--- src/rtl/branch_resolve_unit.sv ---
// Branch resolution stage: decodes the branch condition, detects mispredicts,
// drives a fixed-length flush/redirect, and keeps a 2-bit BHT plus statistics.
module branch_resolve_unit #(
  parameter int PC_W      = 32,
  parameter int IDX_W     = 4,
  parameter int FLUSH_LEN = 2,
  parameter int CNT_W     = 16
) (
  input  logic             clk,
  input  logic             rst,
  input  logic             valid_in,
  input  logic             stall,
  input  logic [2:0]       branch_op,
  input  logic             zero,
  input  logic             negative,
  input  logic [PC_W-1:0]  pc_in,
  input  logic [PC_W-1:0]  target_in,
  input  logic             pred_taken_in,
  input  logic [PC_W-1:0]  lookup_pc,
  output logic             pred_taken_o,
  output logic             taken_o,
  output logic             flush_o,
  output logic [PC_W-1:0]  redirect_pc_o,
  output logic [CNT_W-1:0] branch_cnt_o,
  output logic [CNT_W-1:0] mispred_cnt_o
);

  typedef enum logic {IDLE, FLUSH} state_e;

  localparam int         BHT_N      = 1 << IDX_W;
  localparam logic [3:0] FLUSH_INIT = 4'(FLUSH_LEN - 1);

  localparam logic [2:0] OP_NONE = 3'b000;
  localparam logic [2:0] OP_BEQ  = 3'b001;
  localparam logic [2:0] OP_BNE  = 3'b010;
  localparam logic [2:0] OP_BLTZ = 3'b011;
  localparam logic [2:0] OP_BGEZ = 3'b100;
  localparam logic [2:0] OP_BLEZ = 3'b101;
  localparam logic [2:0] OP_BGTZ = 3'b110;
  localparam logic [2:0] OP_JUMP = 3'b111;

  state_e            state_q, state_d;
  logic [3:0]        flush_cnt_q, flush_cnt_d;
  logic              taken_q, taken_d;
  logic [PC_W-1:0]   redirect_q, redirect_d;
  logic [CNT_W-1:0]  branch_cnt_q, branch_cnt_d;
  logic [CNT_W-1:0]  mispred_cnt_q, mispred_cnt_d;
  logic [1:0]        bht_q [BHT_N];
  logic [1:0]        bht_d [BHT_N];

  logic              resolve;
  logic              cond_taken;
  logic              mispred;
  logic [IDX_W-1:0]  upd_idx;
  logic [IDX_W-1:0]  lookup_idx;
  logic              unused_lookup_bits;

  assign upd_idx    = pc_in[IDX_W+1:2];
  assign lookup_idx = lookup_pc[IDX_W+1:2];
  assign unused_lookup_bits = ^{lookup_pc[PC_W-1:IDX_W+2], lookup_pc[1:0]};

  // Lookup reads the registered table, so a same-cycle update is not visible yet.
  assign pred_taken_o = bht_q[lookup_idx][1];

  assign resolve = valid_in && !stall && (branch_op != OP_NONE) && (state_q == IDLE);
  assign mispred = resolve && (cond_taken != pred_taken_in);

  always_comb begin
    cond_taken = 1'b0;
    unique case (branch_op)
      OP_BEQ:  cond_taken = zero;
      OP_BNE:  cond_taken = !zero;
      OP_BLTZ: cond_taken = negative;
      OP_BGEZ: cond_taken = !negative;
      OP_BLEZ: cond_taken = negative || zero;
      OP_BGTZ: cond_taken = !negative && !zero;
      OP_JUMP: cond_taken = 1'b1;
      default: cond_taken = 1'b0;
    endcase
  end

  // NOTE: every always_comb output gets a default first so no path leaves it
  // unassigned; otherwise synthesis infers a latch to hold the old value.
  always_comb begin
    state_d       = state_q;
    flush_cnt_d   = flush_cnt_q;
    taken_d       = 1'b0;
    redirect_d    = redirect_q;
    branch_cnt_d  = branch_cnt_q;
    mispred_cnt_d = mispred_cnt_q;
    bht_d         = bht_q;

    if (state_q == FLUSH) begin
      if (flush_cnt_q == 4'd0) state_d = IDLE;
      else                     flush_cnt_d = flush_cnt_q - 4'd1;
    end

    if (resolve) begin
      taken_d = cond_taken;
      if (branch_cnt_q != '1) branch_cnt_d = branch_cnt_q + 1'b1;
      if (branch_op != OP_JUMP) begin
        if (cond_taken && bht_q[upd_idx] != 2'b11)
          bht_d[upd_idx] = bht_q[upd_idx] + 2'd1;
        else if (!cond_taken && bht_q[upd_idx] != 2'b00)
          bht_d[upd_idx] = bht_q[upd_idx] - 2'd1;
      end
      if (mispred) begin
        state_d     = FLUSH;
        flush_cnt_d = FLUSH_INIT;
        redirect_d  = cond_taken ? target_in : pc_in + PC_W'(4);
        if (mispred_cnt_q != '1) mispred_cnt_d = mispred_cnt_q + 1'b1;
      end
    end
  end

  // NOTE: the BHT is small enough to live in flops, so it is reset like any
  // other register; a RAM-backed table would need an explicit init sequence.
  always_ff @(posedge clk) begin
    if (rst) begin
      state_q       <= IDLE;
      flush_cnt_q   <= 4'd0;
      taken_q       <= 1'b0;
      redirect_q    <= '0;
      branch_cnt_q  <= '0;
      mispred_cnt_q <= '0;
      for (int i = 0; i < BHT_N; i++) bht_q[i] <= 2'b01;
    end else begin
      // NOTE: non-blocking assignments so every flop samples pre-edge values.
      state_q       <= state_d;
      flush_cnt_q   <= flush_cnt_d;
      taken_q       <= taken_d;
      redirect_q    <= redirect_d;
      branch_cnt_q  <= branch_cnt_d;
      mispred_cnt_q <= mispred_cnt_d;
      bht_q         <= bht_d;
    end
  end

  assign taken_o       = taken_q;
  assign flush_o       = (state_q == FLUSH);
  assign redirect_pc_o = redirect_q;
  assign branch_cnt_o  = branch_cnt_q;
  assign mispred_cnt_o = mispred_cnt_q;

endmodule

--- config.mk ---
export PLATFORM = ihp-sg13g2
export DESIGN_NAME = branch_resolve_unit
export DESIGN_NICKNAME = d
export VERILOG_FILES = /design/src/rtl/branch_resolve_unit.sv
export SDC_FILE = /design/constraint.sdc
export NUM_CORES = 1
export LEC_CHECK = 0
export ABC_CLOCK_PERIOD_IN_PS = 2780
export BUFFER_PORTS_ARGS = -buffer_cell sg13g2_buf_2
export CORE_UTILIZATION = 59
export DETAILED_ROUTE_END_ITERATION = 7
export GPL_TIMING_DRIVEN = 0
export PLACE_DENSITY = 0.88
export SLEW_MARGIN = 10
export SYNTH_ARGS = -nofsm -noshare
export SYNTH_HDL_FRONTEND = slang
export SYNTH_SLANG_ARGS = --single-unit
--- constraint.sdc ---
create_clock -name clk -period 2.78 [get_ports clk]
set_input_delay 0.556 -clock clk [delete_from_list [all_inputs] [get_ports clk]]
set_output_delay 0.556 -clock clk [all_outputs]
set_load 0.02 [all_outputs]
--- ihp-sg13g2_excerpts/config.mk ---
# Excerpt of ihp-sg13g2/config.mk
# The design's config.mk overrides what is set with ?=.
export DONT_USE_CELLS += \
sg13g2_lgcp_1 \
sg13g2_sighold \
sg13g2_slgcp_1 \
sg13g2_dfrbp_2
export CORE_MARGIN ?= 17.5
export PLACE_DENSITY ?= 0.65
export MIN_ROUTING_LAYER    ?= Metal2
export MAX_ROUTING_LAYER    ?= Metal5
--- ihp-sg13g2_excerpts/tech.lef ---
# Excerpt of ihp-sg13g2/lef/sg13g2_tech.lef
LAYER Metal1
  TYPE ROUTING ;
  DIRECTION HORIZONTAL ;
  PITCH 0.42 ;
  WIDTH 0.16 ;
END Metal1
LAYER Metal2
  TYPE ROUTING ;
  DIRECTION VERTICAL ;
  PITCH 0.48 ;
  WIDTH 0.20 ;
END Metal2
LAYER Metal3
  TYPE ROUTING ;
  DIRECTION HORIZONTAL ;
  PITCH 0.42 ;
  WIDTH 0.20 ;
END Metal3
LAYER Metal4
  TYPE ROUTING ;
  DIRECTION VERTICAL ;
  PITCH 0.48 ;
  WIDTH 0.20 ;
END Metal4
LAYER Metal5
  TYPE ROUTING ;
  DIRECTION HORIZONTAL ;
  PITCH 0.42 ;
  WIDTH 0.20 ;
END Metal5
# Excerpt of ihp-sg13g2/lef/sg13g2_stdcell.lef
SITE CoreSite
  CLASS CORE ;
  SIZE 0.48 BY 3.78 ;
END CoreSite
--- ihp-sg13g2_excerpts/setRC.tcl ---
# Excerpt of ihp-sg13g2/setRC.tcl
# Resistance in kohm and capacitance in pF, per um of wire. Final timing uses extracted values instead.
set_layer_rc -layer Metal2 -resistance 2.53519E-03 -capacitance 1.69121E-04
set_layer_rc -layer Metal3 -resistance 1.54329E-03 -capacitance 1.82832E-04
set_layer_rc -layer Metal4 -resistance 6.31424E-04 -capacitance 1.66454E-04
set_layer_rc -layer Metal5 -resistance 6.84051E-04 -capacitance 8.57431E-05
set_wire_rc -signal -resistance 2.07259E-03 -capacitance 1.73072E-04
set_wire_rc -clock -resistance 2.48603E-03 -capacitance 1.44812E-04
--- ihp-sg13g2_excerpts/cells.lib ---
/* An excerpt, not the whole library; the values are those that the flow read. It holds, for a
   selection of cell families, the type with the most instances after synthesis of the first run.
   Some cells of the worst setup path after layout of the first run are included. Some of that
   path's arcs have their delay table, in full. Of an arc's conditions, only those that set its
   delay on the path are kept. Other cells, attributes and tables are omitted. */
/* ihp-sg13g2/lib/sg13g2_stdcell_typ_1p20V_25C.lib */
library (sg13g2_stdcell_typ_1p20V_25C) {
  delay_model : table_lookup;
  capacitive_load_unit (1,pf);
  leakage_power_unit : "1pW";
  time_unit : "1ns";
  voltage_unit : "1V";
  nom_temperature : 25;
  nom_voltage : 1.2;
  operating_conditions (sg13g2_stdcell_typ_1p20V_25C) {
    process : 1;
    temperature : 25;
    voltage : 1.2;
  }
  lu_table_template (TIMING_DELAY_7x7ds1) {
    variable_1 : input_net_transition;
    variable_2 : total_output_net_capacitance;
  }
  cell (sg13g2_a21oi_1) {
    area : 9.072;
    cell_leakage_power : 114.477;
    pin (Y) {
      direction : "output";
      function : "!((A1*A2)+B1)";
      timing () {
        related_pin : "A1";
        timing_sense : negative_unate;
        timing_type : combinational;
        cell_fall (TIMING_DELAY_7x7ds1) {
          index_1 ("0.0186, 0.0966, 0.174, 0.3294, 0.6408, 1.263, 2.5074");
          index_2 ("0.001, 0.0234, 0.039, 0.0648, 0.108, 0.18, 0.3");
          values ( \
            "0.0394872, 0.134277, 0.198303, 0.303911, 0.480465, 0.77393, 1.26324", \
            "0.0686326, 0.176287, 0.240891, 0.346468, 0.522885, 0.816986, 1.30587", \
            "0.0868663, 0.213236, 0.281434, 0.38842, 0.564757, 0.85844, 1.34795", \
            "0.112125, 0.271752, 0.351187, 0.467424, 0.647851, 0.941855, 1.43065", \
            "0.147382, 0.359059, 0.459309, 0.598676, 0.801644, 1.10879, 1.59943", \
            "0.194549, 0.483526, 0.615471, 0.796653, 1.04631, 1.40214, 1.92879", \
            "0.256659, 0.649864, 0.832757, 1.07519, 1.40579, 1.85542, 2.48437" \
          );
        }
      }
    }
    pin (A1) {
      direction : "input";
      capacitance : 0.00301392;
    }
    pin (A2) {
      direction : "input";
      capacitance : 0.00304949;
    }
    pin (B1) {
      direction : "input";
      capacitance : 0.00287829;
    }
  }
  cell (sg13g2_buf_1) {
    area : 7.2576;
    pin (X) {
      direction : "output";
      function : "A";
      timing () {
        related_pin : "A";
        timing_sense : positive_unate;
        timing_type : combinational;
        cell_rise (TIMING_DELAY_7x7ds1) {
          index_1 ("0.0186, 0.0966, 0.174, 0.3294, 0.6408, 1.263, 2.5074");
          index_2 ("0.001, 0.0234, 0.039, 0.0648, 0.108, 0.18, 0.3");
          values ( \
            "0.0497009, 0.115315, 0.158891, 0.230819, 0.350969, 0.551218, 0.884669", \
            "0.0829743, 0.149228, 0.192875, 0.26469, 0.385024, 0.585176, 0.91895", \
            "0.103788, 0.170779, 0.214343, 0.286279, 0.406452, 0.606907, 0.940268", \
            "0.132908, 0.202704, 0.246186, 0.317797, 0.437829, 0.63809, 0.971759", \
            "0.172056, 0.249008, 0.292117, 0.363637, 0.483223, 0.683356, 1.01661", \
            "0.224761, 0.315172, 0.358203, 0.429152, 0.5489, 0.747993, 1.08054", \
            "0.295565, 0.406667, 0.45348, 0.525325, 0.64542, 0.845755, 1.1786" \
          );
        }
      }
    }
    pin (A) {
      direction : "input";
      capacitance : 0.00226339;
    }
  }
  cell (sg13g2_dfrbpq_1) {
    area : 48.9888;
    cell_leakage_power : 510.516;
    pin (Q) {
      direction : "output";
      function : "IQ";
    }
    pin (CLK) {
      direction : "input";
      capacitance : 0.00276968;
    }
    pin (D) {
      direction : "input";
      capacitance : 0.00141962;
    }
    pin (RESET_B) {
      direction : "input";
      capacitance : 0.00508666;
    }
    ff (IQ,IQN) {
      clear : "RESET_B'";
      clocked_on : "CLK";
      next_state : "D";
    }
  }
  cell (sg13g2_mux2_1) {
    area : 18.144;
    cell_leakage_power : 246.339;
    pin (X) {
      direction : "output";
      function : "(!S*A0)+(S*A1)";
    }
    pin (A0) {
      direction : "input";
      capacitance : 0.00278055;
    }
    pin (A1) {
      direction : "input";
      capacitance : 0.00288461;
    }
    pin (S) {
      direction : "input";
      capacitance : 0.00505031;
    }
  }
  cell (sg13g2_nand2_1) {
    area : 7.2576;
    cell_leakage_power : 81.2456;
    pin (Y) {
      direction : "output";
      function : "!(A*B)";
    }
    pin (A) {
      direction : "input";
      capacitance : 0.00288593;
    }
    pin (B) {
      direction : "input";
      capacitance : 0.00297812;
    }
  }
  cell (sg13g2_nor2_1) {
    area : 7.2576;
    cell_leakage_power : 82.9235;
    pin (Y) {
      direction : "output";
      function : "!(A+B)";
    }
    pin (A) {
      direction : "input";
      capacitance : 0.00304068;
    }
    pin (B) {
      direction : "input";
      capacitance : 0.00291906;
    }
  }
  cell (sg13g2_o21ai_1) {
    area : 9.072;
    pin (Y) {
      direction : "output";
      function : "!((A1+A2)*B1)";
      timing () {
        related_pin : "B1";
        timing_sense : negative_unate;
        timing_type : combinational;
        when : "(!A1 * A2)";
        cell_fall (TIMING_DELAY_7x7ds1) {
          index_1 ("0.0186, 0.0966, 0.174, 0.3294, 0.6408, 1.263, 2.5074");
          index_2 ("0.001, 0.0234, 0.039, 0.0648, 0.108, 0.18, 0.3");
          values ( \
            "0.0305325, 0.125421, 0.189685, 0.295857, 0.473533, 0.769475, 1.2627", \
            "0.0513187, 0.164905, 0.230136, 0.336448, 0.514298, 0.81075, 1.30396", \
            "0.0623565, 0.198658, 0.268314, 0.376429, 0.554242, 0.850408, 1.34397", \
            "0.0764785, 0.250706, 0.332275, 0.450627, 0.633447, 0.929889, 1.42266", \
            "0.0946925, 0.325776, 0.429484, 0.57201, 0.778373, 1.08925, 1.58432", \
            "0.116567, 0.429012, 0.565673, 0.750947, 1.00547, 1.36629, 1.89842", \
            "0.139551, 0.558188, 0.747135, 0.995308, 1.33004, 1.78661, 2.42144" \
          );
        }
      }
    }
    pin (A1) {
      direction : "input";
      capacitance : 0.00337155;
    }
    pin (A2) {
      direction : "input";
      capacitance : 0.0033406;
    }
    pin (B1) {
      direction : "input";
      capacitance : 0.00320963;
    }
  }
}
* After elaboration in Yosys (flattened, before gate mapping) *
Cells that the tools add are included.

storage, ports and cells
  register bits after elaboration = 102
  bits of input ports = 106
  output and inout bits = 67
  logic and storage cells = 91

operators by class
  $add $sub $neg = 6
  muxes and demuxes = 22
  bitwise logic cells = 4
  order comparisons = 3
  equality and inequality tests = 12
  reduce and logical (&&, ||, !) cells = 22

operators by type and width
  cell                     number
  $mux W32                 3
  $bwmux W32               2
  $add A16 B1 Y16 const B  2
  $add A32 B3 Y32 const B  1
  $ne A16 B16 Y1 const B   2
  $bmux W2 S4              2
  $mux W4                  4
  $eq A3 B3 Y1 const B     4
  $ge A5 B5 Y1 const B     2
  $mux W2                  5
  $not A4 Y5               2
  $demux W2 S4             1
  $logic_and A1 B1 Y1      8
  $pmux W1 S7              1
  $eq A3 B2 Y1 const B     2
  $reduce_and A3 Y1        2
  $lt A5 B1 Y1 const B     1
  $logic_not A1 Y1         4
  $logic_not A4 Y1         1
  $mux W1                  4
  $reduce_and A2 Y1        2
  $reduce_bool A2 Y1       2
  $sub A4 B1 Y4 const B    1
  $eq A3 B1 Y1 const B     1
  9 further kinds          10

* Depth between registers and ports, before layout *
Gate-level depths: netlist of the first run.

  word-level depth = 8
  gate-level depth with buffers = 11
  depth with buffers taken out = 7

* Least setup slack after synthesis of the first run *
OpenSTA, ideal clock, no wires.

  path type = input -> register
  from = in pc_in[2]
  to = reg redirect_q[26], in the netlist redirect_pc_o[26]
  data required time = 2.656 ns
  data arrival time = 1.740 ns
  setup time = 0.124 ns
  stages on the path = 11
  slack = 0.916 ns
  path buffers = 4
  cell sequence = buf_16 > buf_16 > nand4_1 > buf_4 > or4_1 > buf_4 > nor4_2 > nand2_2 > mux2_1 > nand3_1 > a21oi_2

on the way
  word-level cells in the longest chain between the ends = 2

ends and longest elaborated chain
  element               line  source
  from (decl)           16    input logic [PC_W-1:0] pc_in,
  $add A32 B3 Y32       110   redirect_d = cond_taken ? target_in : pc_in + PC_W'(4);
  $mux W32              110
  to (signal assigned)  132   redirect_q <= redirect_d;
  to (decl)             45    logic [PC_W-1:0] redirect_q, redirect_d;

Every way passes these cells.
A chain may end at the register's enable or synchronous reset.

* Worst setup path after layout of the first run *
  from = in branch_op[2]
  to = reg redirect_q[7], in the netlist redirect_pc_o[7]

on the way
  word-level cells in the longest chain between the ends = 5
  elaborated cells on any way between the ends = 15
  classes of those cells = eq/ne: 8; mux: 2; reduce/logical: 5

ends and longest elaborated chain
  element                                                     line    source
  from (decl)                                                 13      input logic [2:0] branch_op,
  $eq A3 B3 Y1, or another cell as far along                  70      unique case (branch_op)
  $pmux W1 S7 / $logic_and A1 B1 Y1 (equally long branches)   70, 65
  $ne A1 B1 Y1 / $logic_and A1 B1 Y1 (equally long branches)  66, 65
  $logic_and A1 B1 Y1                                         66      assign mispred = resolve && (cond_taken != pred_taken_in);
  $reduce_and A2 Y1 (no source line)                          n/a

Parallel ways exist; a longest one is shown, timed or not.

* The excerpt's cells in the synthesized netlist of the first run *
cells by type
  library cell                   number  area of all instances (um2)
  nand2_1                        110     798.3
  dfrbpq_1                       102     4996.9
  a21oi_1                        50      453.6
  nor2_1                         50      362.9
  mux2_1                         32      580.6
  o21ai_1                        32      290.3
  buf_1                          29      210.5
  types not in the excerpt (27)  294     3734.0
  total                          699     11427.1

* Worst setup path after layout of the first run, arc by arc *
With extracted wires. A load is pins plus wire; the timer also models wire resistance, so a delay can differ from the table's value at that load.

start of the path
  path type = input -> register
  arrival at the input port = 0.5560 ns

arc by arc
  library cell  timing arc  edge in and out  input wire delay (ns)  input transition (ns)  fanout  output load (pF)  cell delay (ns)  output arrival (ns)
  buf_2         A -> X      fall -> fall     0.0000                 0.0001                 6       0.0236            0.0825           0.6386
  nand2_1       B -> Y      fall -> rise     0.0002                 0.0475                 1       0.0057            0.0508           0.6896
  o21ai_1       B1 -> Y     rise -> fall     0.0001                 0.0407                 1       0.0059            0.0582           0.7479
  a221oi_1      A2 -> Y     fall -> rise     0.0001                 0.0551                 1       0.0037            0.1572           0.9052
  buf_1         A -> X      rise -> rise     0.0000                 0.1156                 2       0.0178            0.1379           1.0431
  buf_2         A -> X      rise -> rise     0.0001                 0.0814                 3       0.0268            0.1258           1.1690
  buf_1         A -> X      rise -> rise     0.0003                 0.0653                 8       0.0466            0.1997           1.3690
  buf_2         A -> X      rise -> rise     0.0013                 0.1947                 3       0.0214            0.1547           1.5250
  buf_1         A -> X      rise -> rise     0.0003                 0.0584                 8       0.0472            0.1984           1.7237
  buf_1         A -> X      rise -> rise     0.0004                 0.1971                 3       0.0189            0.1617           1.8858
  buf_1         A -> X      rise -> rise     0.0002                 0.0867                 8       0.0490            0.2156           2.1016
  o21ai_1       A1 -> Y     rise -> fall     0.0014                 0.2042                 1       0.0077            0.1302           2.2332
  nand2_1       B -> Y      fall -> rise     0.0001                 0.0816                 1       0.0055            0.0630           2.2963
  a21oi_1       A1 -> Y     rise -> fall     0.0001                 0.0586                 1       0.0039            0.0674           2.3638

end of the path
  data arrival time = 2.3639 ns
  data required time = 2.9531 ns
  slack = 0.5892 ns

==> load_flow_metrics.sql, run 1 <==
INSERT INTO impl_metrics (metric_group, metric, value, unit) VALUES
('run_status', 'run_status', 'complete, but fails checks', ''),
('run_status', 'failed_checks', 'max-fanout violations', ''),
('timing', 'fanout_violations', '1', ''),
('cells_and_area', 'diodes', '0', ''),
('timing', 'final_max_slew_viol_count', '0', ''),
('floorplan', 'chipWidth', '174.2', 'µm'),
('yosys', 'ys_top_cells_by_area', 'sg13g2_dfrbpq_1, sg13g2_nand2_1, sg13g2_mux2_1', ''),
('cells_and_area', 'drive_gt1_share', '19.86', '%'),
('critical_path', 'crit_path_cell_trace', 'buf_2 -> nand2_1 -> o21ai_1 -> a221oi_1 -> buf_1 -> buf_2 -> buf_1 -> buf_2 -> buf_1 -> buf_1 -> buf_1 -> o21ai_1 -> nand2_1 -> a21oi_1', ''),
('timing', 'tightest_slew', '0.3625', 'ns'),
('route', 'drt_pass1_iterations', '4', ''),
('route', 'drt.antenna.violating_nets', '0', ''),
('global_route', 'antenna_found_initial', '0', ''),
('critical_path', 'cp_common_cell', 'sg13g2_buf_1', ''),
('cells_and_area', 'area_growth', '26.77', '%'),
('critical_path', 'crit_arrival', '2.36', 'ns'),
('route', 'drc', '0', ''),
('timing', 'fin_setup_tns', '0', 'ns'),
('floorplan', 'io_pins', '173', ''),
('route', 'vias', '5764', ''),
('critical_path', 'critPathMaxFanout', '8', ''),
('clock_network', 'ctsHoldBuffers', '0', ''),
('clock_network', 'tritoncts_clock_tree', 'built', ''),
('critical_path', 'worstSetupPathType', 'primary input to register', ''),
('floorplan', 'initial_core_util', '60.53', '%'),
('critical_path', 'critPathBufInv', '8', ''),
('timing', 'hold_viol', '0', ''),
('timing', 'timing.fmax', '456.5', 'MHz'),
('timing', 'rsz_0062_raised_after_global_routing', 'no', ''),
('floorplan', 'num_tap_cells', '0', ''),
('place', 'numPortBuffers', '139', ''),
('yosys', 'netlist-cell-type-count', '34', ''),
('floorplan', 'num_rows', '36', ''),
('place', 'gp_congestion', '0.5519', ''),
('clock_network', 'clock_tree.htree_level_count', '4', ''),
('clock_network', 'ctsLongestPathBuffers', '2', ''),
('critical_path', 'critPathLaunch', 'branch_op[2]', ''),
('yosys', 'synth.top_cell.area_share', '43.73', '%'),
('timing', 'final.setup_skew', '0.003512', 'ns'),
('yosys', 'synth.avg_cell_area', '16.35', 'µm²'),
('global_route', 'grt_overflow', '0', ''),
('floorplan', 'die_y', '174.2', 'µm'),
('global_route', 'grt_pass1_vias', '5737', ''),
('critical_path', 'timing.critical_path.required', '2.95', 'ns'),
('yosys', 'ys_top_cells_by_count', 'sg13g2_nand2_1, sg13g2_dfrbpq_1, sg13g2_a21oi_1, sg13g2_nor2_1, sg13g2_nand3_1', ''),
('global_route', 'gr-usage-all-layers', '11.32', '%'),
('route', 'routed_wl', '25340', 'µm'),
('yosys', 'synthMostInstantiatedCell', 'sg13g2_nand2_1', ''),
('global_route', 'grt_max_degree', '17', ''),
('timing', 'post-route-min-period', '2.191', 'ns'),
('critical_path', 'slowest_delay', '0.22', 'ns'),
('run', 'cap_violations', '0', ''),
('route', 'dr.first_iter.drc_count', '340', ''),
('critical_path', 'critical_path.endpoint_type', 'register', ''),
('cells_and_area', 'final_nets', '1100', ''),
('timing', 'final_critical_path_setup_slack', '0.5892', 'ns'),
('pwr', 'lkg_pwr', '362.1', 'nW'),
('yosys', 'synth_sequential_area_ratio', '43.73', '%'),
('pwr', 'power-per-cell-area', '253.9', 'nW/µm²'),
('cells_and_area', 'final_core_util', '76.74', '%'),
('timing', 'setup_viol', '0', ''),
('yosys', 'synth_flop_cell', 'sg13g2_dfrbpq_1', ''),
('min_path', 'hold_class', 'register to register', ''),
('floorplan', 'die_area', '30340', 'µm²'),
('critical_path', 'critPathSlowestCell', 'sg13g2_buf_1', ''),
('yosys', 'synthesis.area', '11430', 'µm²'),
('pwr', 'ir_drop_worst_vdd', '0.004687', 'V'),
('clock_network', 'cts_made_buffers', '17', ''),
('route', 'routed_via_density', '5.752', ''),
('timing', 'timing.max_slew.rel_slack', '85.54', '%'),
('place', 'detailedPlacementHpwl', '20240', 'µm');
registers in the layout, summed over array words and instances, names as in the netlist:
register	count
bht_q	32
redirect_pc_o	32
branch_cnt_o	16
mispred_cnt_o	16
flush_cnt_q	4
flush_o	1
taken_o	1
cell usage in the layout (no fill, tap or decap), types with 32 or more instances in the layout:
master and count:
sg13g2_nand3_1 34, sg13g2_nand2_1 110, sg13g2_buf_1 65, sg13g2_tiehi 102
sg13g2_buf_2 152, sg13g2_mux2_1 32, sg13g2_nor2_1 50, sg13g2_a21oi_1 50
sg13g2_o21ai_1 32, sg13g2_dfrbpq_1 102
cells by family (layout without fill, tap and decap cells):
kind of cell	Yosys count	in the layout	synth area share, %
buffers and inverters	75	277	5.938
AOI/OAI and AO/OA	92	92	7.685
xor gates and xnor gates	54	54	6.859
muxes	47	47	9.924
and+or+nand+nor	328	328	25.80
other	1	102	0.06351
DFF	102	102	43.73
report_power, final:
part | internal [mW] | total [mW] | switching [mW]
sequential | 2.00 | 2.01 | 0.0129
clock | 0.872 | 1.31 | 0.441
combinational | 0.152 | 0.355 | 0.203
worst reg2reg max path: stages, from the launching register on:
cell and delay, ns:
sg13g2_dfrbpq_1 0.25, sg13g2_and4_1 0.21, sg13g2_nand4_1 0.22, sg13g2_nor3_1 0.25
sg13g2_and2_1 0.15, sg13g2_buf_4 0.09, sg13g2_buf_1 0.16, sg13g2_nor4_2 0.08
sg13g2_buf_4 0.09, sg13g2_buf_1 0.13, sg13g2_a21o_1 0.14, sg13g2_a21oi_1 0.06
final timing paths:
path	endpoint	cells past startpoint
max reg2reg	mispred_cnt_o[10]$_SDFFE_PP0P_	11
min	redirect_pc_o[11]$_SDFFE_PP0P_	2
min reg2reg	redirect_pc_o[11]$_SDFFE_PP0P_	2
max	redirect_pc_o[7]$_SDFFE_PP0P_	14
routing by layer:
layer   wire length (µm)  track usage [%]
Metal2             13720            30.58
Metal5                 0                0
Metal4              1240           0.3582
Metal3             10380            16.15
metrics by stage:
| step | power (mW) | cell area [µm²] | instances |
|---|---|---|---|
| 2_1_floorplan | 2.237 | 12160 | 800 |
| 3_3_place_gp | 2.348 | 13420 | 939 |
| 3_5_place_dp | 2.373 | 13680 | 975 |
| 4_1_cts | 3.685 | 14490 | 1002 |
| 5_1_grt | 3.775 | 14490 | 1002 |
| 6_report | 3.677 | 14490 | 1002 |
cell type report:
cell class,count,area [µm²]
plain buffers,54,564.3
clock buffers,17,749.3
clock inverters,10,54.43
fillers,827,4391
inverters,21,114.3
multi-input cells,521,5744
flip-flops and latches,102,4997
tie cells,102,740.3
repair buffers,175,1522
Power figures use the tool's default switching activity.
==> run 2, diff against run 1 <==
--- a/config.mk
+++ b/config.mk
@@ -5,12 +5,12 @@
 export SDC_FILE = /design/constraint.sdc
 export NUM_CORES = 1
 export LEC_CHECK = 0
-export ABC_CLOCK_PERIOD_IN_PS = 2780
+export ABC_CLOCK_PERIOD_IN_PS = 2300
 export BUFFER_PORTS_ARGS = -buffer_cell sg13g2_buf_2
-export CORE_UTILIZATION = 59
+export CORE_UTILIZATION = 55
 export DETAILED_ROUTE_END_ITERATION = 7
 export GPL_TIMING_DRIVEN = 0
-export PLACE_DENSITY = 0.88
+export PLACE_DENSITY = 0.82
 export SLEW_MARGIN = 10
 export SYNTH_ARGS = -nofsm -noshare
 export SYNTH_HDL_FRONTEND = slang
==> constraint.sdc (replaced) <==
create_clock -name clk -period 2.3 [get_ports clk]
set_input_delay 0.46 -clock clk [delete_from_list [all_inputs] [get_ports clk]]
set_output_delay 0.46 -clock clk [all_outputs]
set_load 0.02 [all_outputs]
==> run 2 against run 1 <==
The run still ends with max-fanout violations unresolved. Global-route usage fell by 0.78 points. Setup slack got worse by 0.41 ns. Worst hold slack lost 0.0019 ns. Flip-flop and latch count did not move. Clock power rose by 21%. Non-clock buffer count did not move. Count of clock-buffer cells in the layout unchanged. Die area is 5.8% higher. Design area did not move. Critical path type unchanged. Highest routed layer is now Metal5.
==> load_flow_metrics.sql, run 2 (synthesis results as in run 1) <==
INSERT INTO impl_metrics (metric_group, metric, value, unit) VALUES
('place', 'detailedPlacementHpwl', '20270', 'µm'),
('clock_network', 'clkSlewWorstSetupHoldPaths', '0.03', 'ns'),
('cells_and_area', 'multi_input_comb_area', '5744', 'µm²'),
('timing', 'hold_viol', '0', ''),
('global_route', 'grt_overflow', '0', ''),
('timing', 'post-route-min-period', '2.119', 'ns'),
('run_status', 'run_status', 'complete, but fails checks', ''),
('critical_path', 'critical_path.startpoint_type', 'primary input', ''),
('place', 'numPortBuffers', '139', ''),
('timing', 'rsz_0062_raised_after_global_routing', 'no', ''),
('floorplan', 'io_pins', '173', ''),
('floorplan', 'coreArea', '20070', 'µm²'),
('route', 'routed_wl', '25270', 'µm'),
('critical_path', 'slowest_delay', '0.24', 'ns'),
('route', 'vias', '5598', ''),
('cells_and_area', 'final_core_util', '72.17', '%'),
('clock_network', 'tritoncts_clock_tree', 'built', ''),
('timing', 'final.setup_skew', '0.006811', 'ns'),
('timing', 'min_period_over_period', '92.11', '%'),
('critical_path', 'worstReg2RegEnd', 'mispred_cnt_o[10]$_SDFFE_PP0P_', ''),
('timing', 'setup_viol', '0', ''),
('clock_network', 'clock_tree.htree_level_count', '4', ''),
('critical_path', 'r2r_cells', '11', ''),
('pwr', 'power-per-cell-area', '306.6', 'nW/µm²'),
('run', 'cap_violations', '0', ''),
('clock_network', 'ctsHoldBuffers', '0', ''),
('pwr', 'ir_drop_worst_vdd', '0.008516', 'V'),
('critical_path', 'cp_common_cell', 'sg13g2_buf_1', ''),
('timing', 'fanout_violations', '1', ''),
('critical_path', 'crit_path_cell_trace', 'buf_2 -> nand2b_1 -> o21ai_1 -> a221oi_1 -> buf_1 -> buf_2 -> buf_1 -> buf_2 -> buf_1 -> buf_1 -> buf_1 -> o21ai_1 -> nand2_1 -> a21oi_1', ''),
('critical_path', 'critPathSlowestCell', 'sg13g2_buf_1', ''),
('cells_and_area', 'seq_area', '4997', 'µm²'),
('global_route', 'antenna_found_initial', '0', ''),
('min_path', 'whs_endpoint', 'redirect_pc_o[10]$_SDFFE_PP0P_', ''),
('critical_path', 'critPathMaxFanout', '8', ''),
('critical_path', 'setup.reg_to_reg.worst_slack', '0.36', 'ns'),
('floorplan', 'num_rows', '37', ''),
('cells_and_area', 'final_cell_mix', 'sg13g2_buf_2, sg13g2_nand2_1, sg13g2_dfrbpq_1, sg13g2_tiehi, sg13g2_buf_1', ''),
('floorplan', 'die_area', '32090', 'µm²'),
('cells_and_area', 'layout_commonest_cell', 'sg13g2_buf_2', ''),
('clock_network', 'cts-resized-gates', '0', ''),
('global_route', 'gr-usage-all-layers', '10.54', '%'),
('critical_path', 'critical_path.endpoint_type', 'register', ''),
('critical_path', 'critPathLaunch', 'branch_op[0]', ''),
('global_route', 'grt-busiest-layer', 'Metal2', ''),
('min_path', 'hold_depth', '2', ''),
('timing', 'timing.max_slew.rel_slack', '85.89', '%'),
('global_route', 'grt_first_pass_wirelength', '38170', 'µm'),
('run_status', 'failed_checks', 'max-fanout violations', ''),
('clock_network', 'postCtsSetupBuffers', '0', ''),
('global_route', 'grtUsagemetal3', '15.98', '%'),
('floorplan', 'initial_core_util', '56.93', '%'),
('route', 'dr.first_iter.drc_count', '262', ''),
('global_route', 'grt_pass1_vias', '5664', ''),
('pwr', 'lkg_pwr', '443.9', 'nW'),
('global_route', 'grt_max_degree', '17', ''),
('floorplan', 'num_tap_cells', '0', ''),
('timing', 'tightest_slew', '0.3539', 'ns'),
('floorplan', 'chipWidth', '179.1', 'µm'),
('cells_and_area', 'area_growth', '26.77', '%'),
('min_path', 'worst_hold_startpoint', 'redirect_pc_o[10]$_SDFFE_PP0P_', ''),
('place', 'placed_cells_incl_taps', '975', ''),
('route', 'drt_pass1_iterations', '5', ''),
('critical_path', 'timing.critical_path.required', '2.47', 'ns'),
('global_route', 'metal4_usage', '0.3366', '%'),
('min_path', 'hold_class', 'register to register', ''),
('clock_network', 'worstSkewPairLatency', '0.29', 'ns'),
('cells_and_area', 'drive_gt1_share', '19.86', '%'),
('route', 'drc', '0', ''),
('cells_and_area', 'stdcell_count', '1002', ''),
('critical_path', 'crit_arrival', '2.29', 'ns'),
('clock_network', 'cts_made_buffers', '17', ''),
('critical_path', 'worstSetupPathType', 'primary input to register', ''),
('cells_and_area', 'final_nets', '1100', ''),
('clock_network', 'ctsLongestPathBuffers', '2', ''),
('clock_network', 'clk_root_buffer_cell', 'sg13g2_buf_8', ''),
('floorplan', 'die_y', '179.1', 'µm'),
('route', 'drt.antenna.violating_nets', '0', ''),
('timing', 'final_max_slew_viol_count', '0', ''),
('place', 'gp_congestion', '0.5456', ''),
('cells_and_area', 'diodes', '0', ''),
('timing', 'timing.fmax', '472.0', 'MHz'),
('clock_network', 'numClockSinks', '102', ''),
('route', 'wl_per_cell', '25.22', 'µm'),
('critical_path', 'crit-reg2reg-launch', 'mispred_cnt_o[0]$_SDFFE_PP0P_', ''),
('global_route', 'use_metal2', '27.04', '%'),
('route', 'routed_via_density', '5.587', ''),
('cells_and_area', 'layout.filler_cells', '905', '');
run 2: cell counts in the layout (fill, tap and decap cells not counted):
No cell type changed its count.
run 2: through the flow:
step                TNS, ns  total power, mW  hold slack (ns)  area (µm²)  worst slack, ns
global placement          0            2.841           0.2818       13420           0.3322
detailed placement  -0.5438            2.870           0.2884       13680         -0.08243
CTS                       0            4.460           0.2953       14490           0.2232
global route              0            4.566           0.3130       14490          0.09452
floorplan                 0            2.704           0.2821       12160           0.5317
finish                    0            4.441           0.2937       14490           0.1814
run 2: how the worst max path moves through the flow:
stage / endpoint / slack [ns] / cells past startpoint
after floorplan: redirect_pc_o[26]$_SDFFE_PP0P_ / 0.53 / 11
after global placement: redirect_pc_o[7]$_SDFFE_PP0P_ / 0.33 / 11
after detailed placement: redirect_pc_o[7]$_SDFFE_PP0P_ / -0.08 / 14
after CTS: redirect_pc_o[7]$_SDFFE_PP0P_ / 0.22 / 14
after global routing: redirect_pc_o[26]$_SDFFE_PP0P_ / 0.09 / 14
final: redirect_pc_o[7]$_SDFFE_PP0P_ / 0.18 / 14
run 2: layout make-up:
cell class                 count  share of cell area (%)
buffer                        54                   3.895
sequential                   102                   34.49
clock inverter                10                  0.3758
tie                          102                   5.110
multi-input combinational    521                   39.65
inverter                      21                  0.7891
timing repair buffer         175                   10.51
clock buffer                  17                   5.173
run 2: critical path, delay by kind of cell:
| kind | cells | cell delay [ns] |
|---|---|---|
| AO/OA/AOI/OAI | 4 | 0.38 |
| buffers and inverters | 8 | 1.30 |
| AND/OR/NAND/NOR | 2 | 0.14 |
run 2: power by group:
part	total, mW	switching, mW	internal (mW)
Sequential	2.43	0.0159	2.41
Combinational	0.428	0.244	0.184
Clock	1.59	0.532	1.05
run 2: per-layer routing:
metal | up-vias | wire length, µm | share of wire (%)
Metal1 | 2973 | - | -
Metal2 | 2457 | 13600 | 54
Metal3 | 165 | 10480 | 41
Metal4 | 3 | 1139 | 4.5
Metal5 | - | 46 | 0.18
==> run 3, diff against run 2 <==
--- a/config.mk
+++ b/config.mk
@@ -7,6 +7,7 @@
 export LEC_CHECK = 0
 export ABC_CLOCK_PERIOD_IN_PS = 2300
 export BUFFER_PORTS_ARGS = -buffer_cell sg13g2_buf_2
+export CORE_MARGIN = 30
 export CORE_UTILIZATION = 55
 export DETAILED_ROUTE_END_ITERATION = 7
 export GPL_TIMING_DRIVEN = 0
==> run 3 against run 2 <==
The flow still finishes with violations (max-fanout violations). Cell count unchanged. Worst hold slack better by 0.0043 ns. Routed wire length up 11%. Count of clock-buffer cells in the layout unchanged. Largest power group unchanged. Critical path depth unchanged. Critical path type unchanged. Flip-flop and latch count unchanged. Die area up 30%. Sequential share of layout area unchanged. Register-to-register slack better by 0.05 ns. Design area unchanged. Sequential power about the same. First-iteration DRC count up 55%.
==> load_flow_metrics.sql, run 3 (synthesis results as in run 1) <==
INSERT INTO impl_metrics (metric_group, metric, value, unit) VALUES
('cells_and_area', 'final_nets', '1100', ''),
('global_route', 'grt_max_degree', '17', ''),
('timing', 'hold_viol', '0', ''),
('route', 'dr.first_iter.drc_count', '405', ''),
('cells_and_area', 'multi_input_comb_area', '5744', 'µm²'),
('clock_network', 'clk_root_buffer_cell', 'sg13g2_buf_8', ''),
('pwr', 'power-per-cell-area', '308.2', 'nW/µm²'),
('cells_and_area', 'layout.filler_cells', '1012', ''),
('cells_and_area', 'stdcell_count', '1002', ''),
('clock_network', 'numClockSinks', '102', ''),
('cells_and_area', 'area_growth', '26.77', '%'),
('pwr', 'lkg_pwr', '461.0', 'nW'),
('route', 'vias', '5808', ''),
('run_status', 'failed_checks', 'max-fanout violations', ''),
('clock_network', 'cts_made_buffers', '17', ''),
('floorplan', 'initial_core_util', '55.43', '%'),
('floorplan', 'die_y', '204.1', 'µm'),
('clock_network', 'ctsHoldBuffers', '0', ''),
('clock_network', 'clkSlewWorstSetupHoldPaths', '0.03', 'ns'),
('cells_and_area', 'layout_commonest_cell', 'sg13g2_buf_2', ''),
('timing', 'timing.fmax', '465.6', 'MHz'),
('critical_path', 'critical_path.startpoint_type', 'primary input', ''),
('route', 'wl_metal3', '11350', 'µm'),
('cells_and_area', 'diodes', '0', ''),
('timing', 'tightest_slew', '0.3294', 'ns'),
('floorplan', 'chipWidth', '204.1', 'µm'),
('timing', 'final.setup_skew', '0.004057', 'ns'),
('clock_network', 'worstSkewPairLatency', '0.30', 'ns'),
('route', 'detailroute.wirelength.metal4', '1340', 'µm'),
('critical_path', 'critPathMaxFanout', '8', ''),
('floorplan', 'io_pins', '173', ''),
('global_route', 'grt_overflow', '0', ''),
('route', 'drc', '0', ''),
('place', 'detailedPlace.worstSlack', '-0.07895', 'ns'),
('floorplan', 'num_tap_cells', '0', ''),
('place', 'placed_cells_incl_taps', '975', ''),
('clock_network', 'clock_tree.htree_level_count', '4', ''),
('timing', 'fanout_violations', '1', ''),
('timing', 'final.hold.worst_slack', '0.2980', 'ns'),
('route', 'drt_pass1_iterations', '5', ''),
('timing', 'final_max_slew_viol_count', '0', ''),
('clock_network', 'postCtsSetupBuffers', '0', ''),
('route', 'routed_via_density', '5.796', ''),
('pwr', 'power_total', '4.464', 'mW'),
('cells_and_area', 'drive_gt1_share', '19.86', '%'),
('timing', 'fin_setup_tns', '0', 'ns'),
('critical_path', 'critical_path.endpoint_type', 'register', ''),
('clock_network', 'tritoncts_clock_tree', 'built', ''),
('run', 'cap_violations', '0', ''),
('place', 'detailedPlacementHpwl', '22940', 'µm'),
('timing', 'timing.max_slew.rel_slack', '86.86', '%'),
('min_path', 'hold_class', 'register to register', ''),
('timing', 'final_critical_path_setup_slack', '0.1524', 'ns'),
('run_status', 'run_status', 'complete, but fails checks', ''),
('place', 'numPortBuffers', '139', ''),
('global_route', 'gr-usage-all-layers', '8.857', '%'),
('cells_and_area', 'final_cell_mix', 'sg13g2_buf_2, sg13g2_nand2_1, sg13g2_dfrbpq_1, sg13g2_tiehi, sg13g2_buf_1', ''),
('clock_network', 'cts-resized-gates', '0', ''),
('cells_and_area', 'seq_area', '4997', 'µm²'),
('route', 'metal2Wirelength', '15220', 'µm'),
('route', 'routed_wl', '27940', 'µm'),
('critical_path', 'timing.critical_path.required', '2.47', 'ns'),
('global_route', 'grt_pass1_vias', '5755', ''),
('floorplan', 'coreArea', '20620', 'µm²'),
('floorplan', 'num_rows', '38', ''),
('route', 'drt.antenna.violating_nets', '0', ''),
('global_route', 'grt_first_pass_wirelength', '41520', 'µm'),
('timing', 'setup_viol', '0', ''),
('timing', 'min_period_over_period', '93.37', '%'),
('timing', 'post-route-min-period', '2.148', 'ns'),
('global_route', 'antenna_found_initial', '0', ''),
('timing', 'rsz_0062_raised_after_global_routing', 'no', ''),
('pwr', 'ir_drop_worst_vdd', '0.005656', 'V'),
('place', 'gp_congestion', '0.5553', ''),
('critical_path', 'crit_arrival', '2.31', 'ns'),
('floorplan', 'die_area', '41670', 'µm²'),
('clock_network', 'ctsLongestPathBuffers', '2', ''),
('route', 'wl_per_cell', '27.88', 'µm'),
('critical_path', 'worstSetupPathType', 'primary input to register', '');
==> run 3: cell counts in the layout (fill, tap and decap cells not counted) <==
Identical to the previous run, type by type.
==> run 3: cell type report <==
class	instances	area share, %
clock buffers	17	5.173
multi-input cells	521	39.65
plain buffers	54	3.895
flip-flops and latches	102	34.49
tie cells	102	5.110
inverters	21	0.7891
repair buffers	175	10.51
clock inverters	10	0.3758
==> run 3: metal layers <==
| metal | vias to the layer above | part of all wire, % | track usage [%] |
|---|---|---|---|
| Metal1 | 2986 | - | - |
| Metal2 | 2635 | 54 | 23.42 |
| Metal3 | 183 | 41 | 12.99 |
| Metal4 | 4 | 4.8 | 0.2000 |
| Metal5 | - | 0.11 | 0 |
==> run 3: report_power, final <==
group	switching, mW	total [mW]	internal [mW]
sequential	0.0149	2.43	2.41
clock	0.548	1.60	1.05
combinational	0.252	0.435	0.184
total	0.815	4.46	3.65
==> run 3: through the flow <==
| step | area, µm² | utilization (%) |
|---|---|---|
| floorplan | 12160 | - |
| global placement | 13420 | 65.10 |
| detailed placement | 13680 | 66.37 |
| CTS | 14490 | 70.27 |
| global route | 14490 | 70.27 |
| finish | 14490 | 70.27 |
==> run 3: worst paths after layout <==
kind,start,to,slack [ns],cells past startpoint
max,negative,redirect_pc_o[17]$_SDFFE_PP0P_,0.15,14
min,redirect_pc_o[19]$_SDFFE_PP0P_,redirect_pc_o[19]$_SDFFE_PP0P_,0.30,2
max reg2reg,mispred_cnt_o[0]$_SDFFE_PP0P_,mispred_cnt_o[9]$_SDFFE_PP0P_,0.41,11
min reg2reg,redirect_pc_o[19]$_SDFFE_PP0P_,redirect_pc_o[19]$_SDFFE_PP0P_,0.30,2
==> run 3: worst max-delay path, cell delays in order <==
cell	delay, ns
sg13g2_buf_2	0.06
sg13g2_nand2b_1	0.08
sg13g2_o21ai_1	0.06
sg13g2_a221oi_1	0.16
sg13g2_buf_1	0.14
sg13g2_buf_2	0.11
sg13g2_buf_1	0.20
sg13g2_buf_2	0.16
sg13g2_buf_1	0.20
sg13g2_buf_1	0.17
sg13g2_buf_1	0.22
sg13g2_o21ai_1	0.12
sg13g2_nand2_1	0.08
sg13g2_a21oi_1	0.09
